## src/rtl/dbnc_pkg.sv

```systemverilog
// Shared constants and helpers for the debounce sampler.
// The defaults target a 100 MHz board clock.
package dbnc_pkg;

    // 100 MHz / 50001 gives a sample strobe of about 2 kHz
    localparam int DEF_DIV_END  = 50000;
    localparam int DEF_STABLE_N = 4;

    function automatic int clog2(input int unsigned value);
        int unsigned v;
        int          r;
        r = 0;
        v = (value > 0) ? value - 1 : 0;
        while (v > 0) begin
            r++;
            v = v >> 1;
        end
        return r;
    endfunction

endpackage

```

## src/rtl/debounce_channel.sv

```systemverilog
// One debounced input: synchroniser, stability counter, registered level
// and one-cycle edge pulses.
module debounce_channel
    import dbnc_pkg::*;
#(
    parameter int SYNC_N   = 2,
    parameter int STABLE_N = DEF_STABLE_N
) (
    input  logic CLK,
    input  logic RST,
    input  logic i_tick,
    input  logic i_btn,
    output logic o_level,
    output logic o_rise,
    output logic o_fall
);

    localparam int SCNT_W = clog2(STABLE_N) + 1;

    logic [SYNC_N-1:0] r_sync;
    logic [SCNT_W-1:0] r_scnt;
    logic              r_level;
    logic              r_rise;
    logic              r_fall;
    logic              w_s;

    assign w_s = r_sync[SYNC_N-1];

    always_ff @(posedge CLK or posedge RST) begin
        if (RST) begin
            r_sync <= '0;
        end else begin
            r_sync <= {r_sync[SYNC_N-2:0], i_btn};
        end
    end

    // The counter clears on the accepting sample, so it never exceeds STABLE_N-1
    always_ff @(posedge CLK or posedge RST) begin
        if (RST) begin
            r_scnt  <= '0;
            r_level <= 1'b0;
            r_rise  <= 1'b0;
            r_fall  <= 1'b0;
        end else begin
            r_rise <= 1'b0;
            r_fall <= 1'b0;
            if (i_tick) begin
                if (w_s != r_level) begin
                    if (r_scnt == SCNT_W'(STABLE_N - 1)) begin
                        r_level <= w_s;
                        r_scnt  <= '0;
                        r_rise  <= w_s;
                        r_fall  <= ~w_s;
                    end else begin
                        r_scnt <= r_scnt + SCNT_W'(1);
                    end
                end else begin
                    r_scnt <= '0;
                end
            end
        end
    end

    assign o_level = r_level;
    assign o_rise  = r_rise;
    assign o_fall  = r_fall;

endmodule

```

## src/rtl/debounce_sampler.sv

```systemverilog
// Multi-channel debouncer with a shared sample-tick divider.
// All outputs are registered and synchronous to CLK.
module debounce_sampler
    import dbnc_pkg::*;
#(
    parameter int NCH      = 5,
    parameter int DIV_END  = DEF_DIV_END,
    parameter int DIV_W    = 16,
    parameter int STABLE_N = DEF_STABLE_N,
    parameter int SYNC_N   = 2
) (
    input  logic           CLK,
    input  logic           RST,
    input  logic           EN,
    input  logic [NCH-1:0] BTN_IN,
    output logic [NCH-1:0] BTN_OUT,
    output logic [NCH-1:0] RISE,
    output logic [NCH-1:0] FALL,
    output logic           TICK
);

    logic [DIV_W-1:0] r_cnt;
    logic             r_tick;

    // EN low holds the count, so a resumed divider keeps its phase
    always_ff @(posedge CLK or posedge RST) begin
        if (RST) begin
            r_cnt  <= '0;
            r_tick <= 1'b0;
        end else if (EN) begin
            if (r_cnt == DIV_W'(DIV_END)) begin
                r_cnt  <= '0;
                r_tick <= 1'b1;
            end else begin
                r_cnt  <= r_cnt + DIV_W'(1);
                r_tick <= 1'b0;
            end
        end else begin
            r_tick <= 1'b0;
        end
    end

    assign TICK = r_tick;

    for (genvar g = 0; g < NCH; g++) begin : g_ch
        debounce_channel #(
            .SYNC_N   (SYNC_N),
            .STABLE_N (STABLE_N)
        ) u_ch (
            .CLK     (CLK),
            .RST     (RST),
            .i_tick  (r_tick),
            .i_btn   (BTN_IN[g]),
            .o_level (BTN_OUT[g]),
            .o_rise  (RISE[g]),
            .o_fall  (FALL[g])
        );
    end

endmodule

```

## config.mk

```make
export PLATFORM = ihp-sg13g2
export DESIGN_NAME = debounce_sampler
export DESIGN_NICKNAME = d
export VERILOG_FILES = /design/src/rtl/dbnc_pkg.sv /design/src/rtl/debounce_channel.sv /design/src/rtl/debounce_sampler.sv
export SDC_FILE = /design/constraint.sdc
export NUM_CORES = 1
export LEC_CHECK = 0
export BUFFER_PORTS_ARGS = -buffer_cell sg13g2_buf_1
export CAP_MARGIN = 15
export CORE_MARGIN = 20
export CORE_UTILIZATION = 25
export CTS_CLUSTER_DIAMETER = 200
export DETAILED_ROUTE_END_ITERATION = 12
export GPL_TIMING_DRIVEN = 0
export HOLD_SLACK_MARGIN = 0.06
export PLACE_DENSITY = 0.46
export SYNTH_ARGS = -nofsm -noshare
export SYNTH_HDL_FRONTEND = slang
export SYNTH_SLANG_ARGS = --single-unit
```

## constraint.sdc

```tcl
create_clock -name CLK -period 1.8 [get_ports CLK]
set_input_delay 0.09 -clock CLK [delete_from_list [all_inputs] [get_ports CLK]]
set_output_delay 0.09 -clock CLK [all_outputs]
set_load 0.005 [all_outputs]
```

Word-level counts from Yosys, hierarchy flattened
Index checks and enable logic that the tools add are counted.

Bits in latches: 0. Flip-flop bits (word level): 57. Memories kept: 0. Output and inout bits: 16. Word-level logic and storage cells: 97. Bits in read-only memories: 0. RAM bits: 0.

$mul: 0. Shifts and indexed selects: 0. $lt $le $gt $ge: 0. Equal/unequal tests: 11. Div/mod/pow operators: 0. Bitwise operators: 5. $add $sub $neg: 6. Muxes and demuxes: 43. Reductions and logical operators: 5.

Operators with widths (count): $mux 1 (32); $mux 3 (10); $add 16x1->16 const B (1); $eq 16x16->1 const B (1); $mux 16 (1); $add 3x1->3 const B (5); $eq 3x2->1 const B (5); $reduce_and 3->1 (5); $ne 1x1->1 (5); $not 1->1 (5).

Depth between registers and ports, before layout
Gate-level depths: netlist of the first run.

Depth after elaboration: 4. Depth in mapped cells: 5. Mapped depth without buffers: 4.

By module
Synthesis of the first run repeated with hierarchy kept, for this count alone.

Cells, all modules: 200. Area total of the unflattened synthesis: 4320.1 um^2.

Modules (own cells, without submodules): debounce_channel (area each 558.8 um^2, cells an instance 24, instances 5); debounce_sampler (area each 1525.9 um^2, cells an instance 80, instances 1).

Worst setup path after synthesis of the first run
OpenSTA, ideal clock, no wires.

Path type: register to register. From: reg r_cnt[0]. To: reg r_cnt[11]. Clock period less this slack: 1.093 ns. Library setup time: 0.123 ns. Data arrival time: 0.970 ns. Cell stages (with the launch flop): 5. Data required time: 1.677 ns. Path slack: 0.707 ns. Cells stage by stage: dfrbpq_1 > nand4_1 > nor3_2 > and4_1 > xor2_1.

Word-level cells in the longest chain between the ends: 2. Elaborated cells between the ends (all ways): 3. Classes of those cells: 1 x add/sub; 1 x eq/ne; 1 x mux.

RTL lines: start: declaration (RTL line debounce_sampler.sv:22) `logic [DIV_W-1:0] r_cnt;`; start signal: assignment (RTL line debounce_sampler.sv:35) `r_cnt <= r_cnt + DIV_W'(1);`; $add 16x1->16 or $eq 16x16->1 (tied branches) (RTL line debounce_sampler.sv:35, debounce_sampler.sv:31); $mux 16 (*) (RTL line debounce_sampler.sv:31) `if (r_cnt == DIV_W'(DIV_END)) begin`.

Every way passes the cells marked *; elsewhere a longest branch is shown, timed or not. A chain may end at the register's enable or synchronous reset.

Final worst setup path of the first run
From: reg r_tick, in the netlist TICK. To: reg g_ch[0].u_ch.r_scnt[0].

RTL lines: start: declaration (RTL line debounce_sampler.sv:23) `logic r_tick;`; start signal: assignment (RTL line debounce_sampler.sv:29) `r_tick <= 1'b0;`; start signal: assignment (RTL line debounce_sampler.sv:33) `r_tick <= 1'b1;`; start signal: assignment (RTL line debounce_sampler.sv:36) `r_tick <= 1'b0;`; end signal: assignment (RTL line debounce_channel.sv:55) `r_scnt <= r_scnt + SCNT_W'(1);`; end: declaration (RTL line debounce_channel.sv:21) `logic [SCNT_W-1:0] r_scnt;`.

No word-level cell between the ends.

==> results of run 1 <==
-- registers in the layout, summed over array words and instances, names as in the netlist --
signal,cells
g_ch.u_ch.o_level,5
g_ch.u_ch.o_rise,5
g_ch.u_ch.r_sync,10
g_ch.u_ch.o_fall,5
r_cnt,16
TICK,1
g_ch.u_ch.r_scnt,15
-- per-stage QoR --
step	cells	power (mW)	hold slack, ns	util
final	284	3.08	0.147	0.304
after global routing	284	3.19	0.169	0.304
after CTS	284	3.11	0.151	0.304
after detailed placement	254	2.04	0.175	0.273
after global placement	242	2.03	0.176	0.267
after floorplan	219	1.99	0.122	-
-- worst max-delay path, delay by kind of cell (launching register included) --
kind	cells	cell delay [ns]
buffers and inverters	5	0.85
multiplexers	1	0.21
flip-flops	1	0.20
-- cells in the mapped netlist, drive strengths merged --
library cell,instances,area (sq um)
nand2b,8,72.6
and4,3,43.5
o21ai,14,127
nand3,6,54.4
and2,7,63.5
dfrbpq,57,2790
mux2,7,127
nor2b,4,36.3
a21oi,4,36.3
a21o,2,25.4
nand2,12,87.1
xor2,3,43.5
nor2,11,79.8
nor4,5,54.4
nor3,12,116
nand3b,3,38.1
inv,16,87.1
xnor2,18,261
nand4,8,87.1
buf,19,138
-- power groups by stage --
stage	registers [mW]	clock network, mW	logic, mW
after floorplan	1.89	0	0.102
after global placement	1.91	0	0.122
after detailed placement	1.91	0	0.131
after CTS	1.89	1.08	0.139
after global routing	1.90	1.14	0.153
final	1.89	1.05	0.136
-- timing repair --
| item | in CTS | in global routing |
|---|---|---|
| hold buffers | 6 | 0 |
| setup buffers | 0 | 0 |
| endpoints found under the hold margin | 8 | 0 |
-- final timing paths --
| path | end | from |
|---|---|---|
| max in group asynchronous | g_ch[1].u_ch.o_level | RST |
| min in group CLK | g_ch[2].u_ch.r_sync[1] | g_ch[2].u_ch.r_sync[0] |
| worst max-delay path | g_ch[0].u_ch.r_scnt[0] | TICK |
| worst min-delay path | r_cnt[8] | RST |
| worst max register to register | g_ch[0].u_ch.r_scnt[0] | TICK |
| worst min register to register | g_ch[2].u_ch.r_sync[1] | g_ch[2].u_ch.r_sync[0] |
-- placed cells by master, fill, tap and decap left out --
| cell | netlist | final |
|---|---|---|
| nor3_1 | 11 | 11 |
| and2_1 | 7 | 7 |
| xor2_1 | 3 | 3 |
| a21oi_1 | 4 | 4 |
| buf_8 | 0 | 16 |
| buf_4 | 0 | 1 |
| mux2_1 | 7 | 7 |
| nand4_1 | 8 | 8 |
| inv_1 | 16 | 23 |
| nor2_1 | 11 | 11 |
| a21o_1 | 2 | 2 |
| nor2b_1 | 4 | 4 |
| nor3_2 | 1 | 1 |
| nand3_1 | 6 | 6 |
| and4_1 | 3 | 3 |
| dfrbpq_1 | 57 | 57 |
| o21ai_1 | 14 | 14 |
| dlygate4sd3_1 | 0 | 6 |
| nand2b_1 | 8 | 8 |
| xnor2_1 | 18 | 18 |
| nand3b_1 | 3 | 3 |
| buf_1 | 19 | 54 |
| nor4_1 | 5 | 5 |
| nand2_1 | 12 | 12 |
-- per-layer routing --
metal / share of wire / global-route usage / routed length, um / vias to the layer above
Metal1: - / - / - / 898
Metal5: 0 / 0 / 0 / -
Metal3: 0.46 / 0.0545 / 2840 / 6
Metal2: 0.54 / 0.0799 / 3360 / 678
Metal4: 0.0011 / 0 / 7 / 0
-- kinds of logic after synthesis --
family,count (synthesis)
xor gates and xnor gates,21
buffers and inverters,35
and+or+nand+nor,79
AOI/OAI and AO/OA,20
muxes,7
DFF,57
-- final cells by class --
type | instances | area [sq um]
clock buffers | 17 | 392
plain buffers | 19 | 138
repair buffers | 41 | 352
fillers | 1117 | 11800
inverters | 16 | 87.1
clock inverters | 7 | 38.1
multi-input cells | 127 | 1350
flip-flops and latches | 57 | 2790
==> results.sh, run 1 <==
export IMPL_status="complete, but fails checks"
export IMPL_violations="max-fanout violations"
export IMPL_avgViaCountPerCell=5.57
export IMPL_syn_nets=227
export IMPL_finalHoldViolCount=0
export IMPL_pre_cts_ws_ns=0.382
export IMPL_p_leak_nw=762
export IMPL_max_cap_violations=0
export IMPL_pwr_share_clk=0.341
export IMPL_hold_path_class="input pin to asynchronous set/reset pin"
export IMPL_power_density_nw_per_um2=597
export IMPL_r2r_cells=6
export IMPL_vias=1582
export IMPL_synth_comb_area_leader="simple AND/OR/NAND/NOR gates"
export IMPL_crit_type="register to register"
export IMPL_critPathMostFrequentCell="buf_1"
export IMPL_setup_viol=0
export IMPL_pwr_share_seq=0.615
export IMPL_crit_slowest_cell="buf_1"
export IMPL_synthSimpleGateAreaFrac=0.168
export IMPL_worstMarginPinSlew_ns=0.371
export IMPL_start_util=0.258
export IMPL_drv_slew=0
export IMPL_grt_pass1_wl_mm=10.4
export IMPL_io_buffers=23
export IMPL_synth_xor_area_frac=0.0697
export IMPL_rsz0062_at_grt="no"
export IMPL_yosysUniqueCellTypes=21
export IMPL_ir_drop_v=0.00894
export IMPL_cts_resized_gates=0
export IMPL_ys_ff_latch=57
export IMPL_htreeDepth=4
export IMPL_fin_crit_sh=0.763
export IMPL_postLayoutSetupSlackWorst_ns=0.426
export IMPL_p_int_mw=2.58
export IMPL_cts_root_buf="buf_4"
export IMPL_min_period_ns=1.37
export IMPL_combPwrFrac=0.044
export IMPL_synth_compound_area_frac=0.0432
export IMPL_die_w_um=172
export IMPL_track_usage=0.0329
export IMPL_arrival_ns=1.59
export IMPL_nWellTaps=0
export IMPL_grt_pass1_vias=1703
export IMPL_ant_nets=0
export IMPL_coreArea_sq_um=17000
export IMPL_grt_max_degree=17
export IMPL_fin_area_sq_um=5150
export IMPL_wl_per_cell_um=21.9
export IMPL_dieArea_sq_um=29700
export IMPL_synth_avg_cell_area_sq_um=20.0
export IMPL_ios=24
export IMPL_cts_inserted_buffers=17
export IMPL_worst_path_largest_cell_delay_ns=0.22
export IMPL_path_cells="buf_1, buf_1, buf_1, buf_1, buf_1, mux2_1"
export IMPL_swShare=0.162
export IMPL_max_freq_mhz=728
export IMPL_layout_drive_gt1_share=0.0634
export IMPL_clk_pin_slew_ns=0.03
export IMPL_routed_wl_mm=6.21
export IMPL_hpwl_mm=4.45
export IMPL_cts_tree="built"
export IMPL_antenna_found_initial=0
export IMPL_ys_seq_area_frac=0.639
export IMPL_layout_nets=287
export IMPL_worstSkewPairLatency_ns=0.33
export IMPL_place_gp_congestion=0.468
export IMPL_ys_warn_count=1
export IMPL_start_kind="register"
export IMPL_drc=0
export IMPL_worstPathMaxFanout=8
export IMPL_cts_num_sinks=57
export IMPL_skew_ns=0.00454
export IMPL_syn_to_final_growth_pct=17.9
export IMPL_clock_path_buffers=2
export IMPL_p_sw_uw=499
export IMPL_fanout_violations=1
export IMPL_endpoint_kind="register"
export IMPL_die_h_um=172
export IMPL_syn_inst=219
export IMPL_grt_ovfl_total=0
export IMPL_crit_required_ns=2.01
export IMPL_syn_area_sq_um=4370
export IMPL_diodes=0
export IMPL_rrSetupSlack_ns=0.43
export IMPL_tns_ns=0
export IMPL_slew_headroom=0.852
export IMPL_synth_mux_area_frac=0.0291
export IMPL_placed_cell_area_sq_um=4620
export IMPL_first_pass_iters=6
export IMPL_placementRows=34
export IMPL_drt_initial_drc_count=50
(Power assumes the default switching activity.)
==> run 2, diff against run 1 <==
Settings changed: PLACE_DENSITY 0.46 to 0.47.
Clock period 1.8 ns to 1.26 ns, I/O delays scaled along.
==> run 2 against run 1 <==
Compared with the run above:
- largest power group unchanged
- non-clock buffer count up 2
- design area up 0.60%
- first-iteration DRC count rose by 24%
- global-route usage shrank 0.15 points
- clock power increased by 42%
- the run still ends with max-fanout violations unresolved
- setup slack got worse by 0.33 ns
- flip-flop and latch count stayed put
- critical path depth did not move
- count of clock-buffer cells in the layout is the same
- maximum frequency grew 18%
- critical path type unchanged
- hold slack better by 0.045 ns
==> results.sh, run 2 (synthesis results as in run 1) <==
export IMPL_status="complete, but fails checks"
export IMPL_violations="max-fanout violations"
export IMPL_final_cell_mix="57 x dfrbpq_1, 51 x buf_1, 22 x inv_1"
export IMPL_hold_path_class="input pin to register"
export IMPL_finalHoldViolCount=0
export IMPL_top_register="r_cnt"
export IMPL_first_pass_iters=4
export IMPL_grt_ovfl_total=0
export IMPL_worstPathMaxFanout=8
export IMPL_cts_num_sinks=57
export IMPL_min_delay_start="BTN_IN[2]"
export IMPL_place_gp_congestion=0.468
export IMPL_crit_required_ns=1.47
export IMPL_start_kind="register"
export IMPL_crit_type="register to register"
export IMPL_fin_crit_sh=0.921
export IMPL_diodes=0
export IMPL_hold_ws_ns=0.192
export IMPL_ant_nets=0
export IMPL_layout_drive_gt1_share=0.0839
export IMPL_p_total_mw=4.40
export IMPL_dieArea_sq_um=29700
export IMPL_wl_per_cell_um=21.4
export IMPL_nWellTaps=0
export IMPL_syn_to_final_growth_pct=18.6
export IMPL_coreArea_sq_um=17000
export IMPL_routed_wl_mm=6.13
export IMPL_cts_inserted_buffers=17
export IMPL_min_period_ns=1.16
export IMPL_clk_pin_slew_ns=0.03
export IMPL_vias=1609
export IMPL_fanout_violations=1
export IMPL_holdPathStages=2
export IMPL_max_freq_mhz=862
export IMPL_antenna_found_initial=0
export IMPL_max_cap_violations=0
export IMPL_min_to="g_ch[2].u_ch.r_sync[0]"
export IMPL_r2r_start="TICK"
export IMPL_power_density_nw_per_um2=849
export IMPL_cts_root_buf="buf_4"
export IMPL_htreeDepth=4
export IMPL_grt_pass1_vias=1710
export IMPL_worstSkewPairLatency_ns=0.32
export IMPL_worstMarginPinSlew_ns=0.266
export IMPL_largest_reg_flops=16
export IMPL_ir_drop_v=0.00444
export IMPL_drc=0
export IMPL_p_leak_nw=758
export IMPL_drv_slew=0
export IMPL_grt_pass1_wl_mm=10.1
export IMPL_rrSetupSlack_ns=0.1
export IMPL_io_buffers=23
export IMPL_top_regs="r_cnt x16, g_ch.u_ch.r_scnt x15, g_ch.u_ch.r_sync x10"
export IMPL_layout_nets=289
export IMPL_ios=24
export IMPL_grt_max_degree=17
export IMPL_slew_headroom=0.894
export IMPL_r2r_end="g_ch[0].u_ch.r_scnt[0]"
export IMPL_skew_ns=0.00416
export IMPL_start_util=0.258
export IMPL_clock_path_buffers=2
export IMPL_placementRows=34
export IMPL_die_w_um=172
export IMPL_track_usage=0.0315
export IMPL_endpoint_kind="register"
export IMPL_die_h_um=172
export IMPL_avgViaCountPerCell=5.63
export IMPL_setup_viol=0
export IMPL_cts_tree="built"
export IMPL_layout_commonest_cell="dfrbpq_1"
export IMPL_hpwl_mm=4.39
export IMPL_arrival_ns=1.37
export IMPL_r2r_cells=6
export IMPL_drt_initial_drc_count=62
==> run 2: changes by cell type in the layout (fill, tap and decap cells not counted) <==
cell	previous run	this run
inv_1	23	22
buf_4	1	2
inv_2	0	1
buf_1	54	51
buf_2	0	4
==> run 2: how the worst max path moves through the flow <==
stage          slack [ns]  cells after the start  startpoint                      to
6_report              0.1                      6        TICK  g_ch[0].u_ch.r_scnt[0]
5_1_grt            -0.001                      6        TICK  g_ch[1].u_ch.r_scnt[0]
4_1_cts             0.005                      6        TICK  g_ch[0].u_ch.r_scnt[0]
3_5_place_dp        -0.14                      6        TICK  g_ch[1].u_ch.r_scnt[0]
3_3_place_gp      0.00001                      4    r_cnt[0]               r_cnt[11]
2_1_floorplan        0.17                      4    r_cnt[0]               r_cnt[11]
==> run 2: routing by layer <==
metal	track usage	wire, um	up-vias
Metal3	0.0531	2850	16
Metal2	0.0751	3200	693
Metal5	0	0	-
Metal4	0	85	0
Metal1	-	-	900
==> run 2: power breakdown <==
group / internal (mW) / total, mW / switching (mW)
registers: 2.61 / 2.70 / 0.0938
logic: 0.110 / 0.205 / 0.0947
clock network: 0.970 / 1.49 / 0.521
total: 3.69 / 4.40 / 0.710
==> run 2: final cells by class <==
class	count	area, sq um
Buffer	19	140
Sequential cell	57	2790
Inverter	16	88.9
Clock buffer	17	392
Timing Repair Buffer	43	379
Multi-Input combinational cell	127	1350
Clock inverter	7	38.1
Fill cell	1130	11800
==> run 2: through the flow <==
stage | utilization | setup slack (ns) | setup TNS [ns] | instance area [sq um] | cells
after global routing | 0.306 | -0.00126 | -0.00126 | 5180 | 286
final | 0.306 | 0.0997 | 0 | 5180 | 286
after global placement | 0.268 | 0.00000955 | 0 | 4540 | 242
after CTS | 0.305 | 0.00496 | 0 | 5180 | 286
after detailed placement | 0.273 | -0.135 | -0.897 | 4630 | 254
after floorplan | - | 0.167 | 0 | 4370 | 219
==> run 2: critical path, cell delays in order (launching register included) <==
cell      delay (ns)
dfrbpq_1        0.20
buf_2           0.14
buf_1           0.11
buf_2           0.13
buf_1           0.12
buf_2           0.16
mux2_1          0.18
==> run 2: repair_timing <==
| action | CTS | global route |
|---|---|---|
| setup buffers | 2 | 0 |
| setup endpoints to repair | 9 | 7 |
| pin swaps | 1 | 0 |
| hold buffers | 6 | 0 |
| hold endpoints to repair | 8 | 0 |
| gates resized for setup | 2 | 1 |
==> run 3, diff against run 2 <==
Settings changed: ABC_AREA set to 1.
==> run 3 against run 2 <==
Compared with the run above:
- design area grew 0.14%
- highest routed layer unchanged
- area after synthesis rose by 1.0%
- the flow still finishes with violations (max-fanout violations)
- via count up 1.7%
- count of clock-buffer cells in the layout stayed put
- clock power about the same
==> results.sh, run 3 <==
export IMPL_die_h_um=173
export IMPL_cts_inserted_buffers=17
export IMPL_place_gp_congestion=0.485
export IMPL_ant_nets=0
export IMPL_max_cap_violations=0
export IMPL_final_util=0.305
export IMPL_grt_max_degree=17
export IMPL_crit_type="register to register"
export IMPL_drt_initial_drc_count=49
export IMPL_placed_cell_area_sq_um=4660
export IMPL_drc=0
export IMPL_vias=1636
export IMPL_avgViaCountPerCell=5.11
export IMPL_cts_resized_gates=0
export IMPL_worstSetupStartpoint="TICK"
export IMPL_top_regs="r_cnt x16, g_ch.u_ch.r_scnt x15, g_ch.u_ch.r_sync x10"
export IMPL_cts_root_buf="buf_4"
export IMPL_power_density_nw_per_um2=832
export IMPL_first_pass_iters=4
export IMPL_fin_crit_sh=0.828
export IMPL_antenna_found_initial=0
export IMPL_grt_pass1_wl_mm=9.82
export IMPL_top_register="r_cnt"
export IMPL_endpoint_kind="register"
export IMPL_ios=24
export IMPL_dieArea_sq_um=29900
export IMPL_htreeDepth=4
export IMPL_fanout_violations=1
export IMPL_tns_ns=0
export IMPL_hpwl_mm=4.45
export IMPL_hold_path_class="input pin to asynchronous set/reset pin"
export IMPL_syn_inst=256
export IMPL_placementRows=34
export IMPL_layout_drive_gt1_share=0.100
export IMPL_grt_ovfl_total=0
export IMPL_p_leak_nw=762
export IMPL_status="complete, but fails checks"
export IMPL_metal2Wirelength_mm=3.27
export IMPL_min_period_ns=1.04
export IMPL_violations="max-fanout violations"
export IMPL_synth_common_cells="57 x dfrbpq_1, 39 x inv_1, 29 x nor2_1"
export IMPL_syn_to_final_growth_pct=17.6
export IMPL_worstMarginPinSlew_ns=0.242
export IMPL_slew_headroom=0.904
export IMPL_wl_per_cell_um=18.9
export IMPL_start_util=0.259
export IMPL_routed_wl_mm=6.05
export IMPL_yosys_area_top_type="dfrbpq_1"
export IMPL_arrival_ns=1.25
export IMPL_finalHoldViolCount=0
export IMPL_clk_pin_slew_ns=0.03
export IMPL_final_fill_count=1146
export IMPL_yosys_top_cells_area="dfrbpq_1 63%, inv_1 4.8%, nor2_1 4.8%"
export IMPL_wl_metal4_um=23
export IMPL_layout_nets=323
export IMPL_worstSkewPairLatency_ns=0.33
export IMPL_setup_viol=0
export IMPL_start_kind="register"
export IMPL_clock_path_buffers=2
export IMPL_layout_commonest_cell="dfrbpq_1"
export IMPL_synth_most_common_cell="dfrbpq_1"
export IMPL_skew_ns=0.00298
export IMPL_synth_ff_type="dfrbpq_1"
export IMPL_fin_area_sq_um=5190
export IMPL_synth_avg_cell_area_sq_um=17.2
export IMPL_final_cell_mix="57 x dfrbpq_1, 50 x buf_1, 45 x inv_1"
export IMPL_largest_reg_flops=16
export IMPL_ys_warn_count=1
export IMPL_cts_num_sinks=57
export IMPL_crit_required_ns=1.47
export IMPL_ir_drop_v=0.00399
export IMPL_cts_tree="built"
export IMPL_die_w_um=173
export IMPL_ys_seq_area_frac=0.633
export IMPL_grt_pass1_vias=1702
export IMPL_drv_slew=0
export IMPL_max_freq_mhz=958
export IMPL_ys_ff_latch=57
export IMPL_yosysUniqueCellTypes=22
export IMPL_coreArea_sq_um=17000
export IMPL_syn_nets=264
export IMPL_nWellTaps=0
export IMPL_io_buffers=22
export IMPL_track_usage=0.0300
export IMPL_metal3WireLength_mm=2.76
export IMPL_yosys_area_top_type_share=0.633
export IMPL_worstPathMaxFanout=8
export IMPL_syn_area_sq_um=4410
export IMPL_diodes=0
export IMPL_rsz0062_at_grt="no"
export IMPL_r2r_start="TICK"
[run 3: cell types whose count changed in the layout (fill, tap and decap cells not counted), sizes merged, moves of 7 or more]
| cell | before | now |
|---|---|---|
| a21oi | 4 | 18 |
| inv | 23 | 49 |
| mux2 | 7 | 0 |
| nand2 | 12 | 27 |
| nor2 | 11 | 32 |
| nor2b | 4 | 21 |
| o21ai | 14 | 6 |
| xnor2 | 18 | 4 |
[run 3: cell families (layout without fill, tap and decap cells)]
family,Yosys count,in the layout,synth area share
AND/OR/NAND/NOR,109,109,0.211
flip-flops,57,57,0.633
XOR/XNOR,6,6,0.0197
AO/OA/AOI/OAI,25,25,0.0518
buffers and inverters,59,123,0.0847
[run 3: stage by stage]
stage	power [mW]	cells	hold slack, ns	setup slack (ns)
5_1_grt	4.47	320	0.113	0.0939
4_1_cts	4.37	320	0.105	0.199
3_5_place_dp	2.84	290	0.148	0.212
6_report	4.32	320	0.107	0.216
3_3_place_gp	2.83	278	0.149	0.172
2_1_floorplan	2.79	256	0.0952	0.408
[run 3: worst paths after layout]
kind,to,slack (ns),cells after the start
hold / removal,g_ch[1].u_ch.r_sync[1],0.11,3
min in group CLK,g_ch[2].u_ch.r_sync[0],0.19,2
hold reg to reg,g_ch[0].u_ch.r_sync[1],0.19,0
setup / recovery,g_ch[4].u_ch.r_scnt[1],0.22,5
setup reg to reg,g_ch[4].u_ch.r_scnt[1],0.22,5
max in group asynchronous,g_ch[0].u_ch.r_scnt[0],0.60,5
[run 3: layout make-up]
class	instances	area, sq um	area share
Timing Repair Buffer	40	345	0.0664
Clock buffer	17	392	0.0755
Buffer	17	140	0.0269
Multi-Input combinational cell	140	1250	0.240
Clock inverter	7	38.1	0.00734
Inverter	42	236	0.0454
Sequential cell	57	2790	0.538
[run 3: routing by layer]
layer | track usage | part of all wire
Metal3 | 0.0514 | 0.46
Metal4 | 0 | 0.0038
Metal2 | 0.0708 | 0.54
Metal5 | 0 | 0
[run 3: critical path, cell delays in order, from the launching register on]
cell	delay, ns
dfrbpq_1	0.25
buf_1	0.14
buf_1	0.18
inv_1	0.18
nor2_1	0.12
nor3_1	0.06
[run 3: report_power, final]
group | switching [mW] | internal (mW)
clock network | 0.525 | 0.970
logic | 0.0965 | 0.102
registers | 0.0554 | 2.57
[run 3: repair_timing]
item | in CTS | in global routing
hold buffers | 6 | 0
hold endpoints to repair | 9 | 0
setup buffers | 0 | 0
endpoints found under the setup margin | 0 | 0
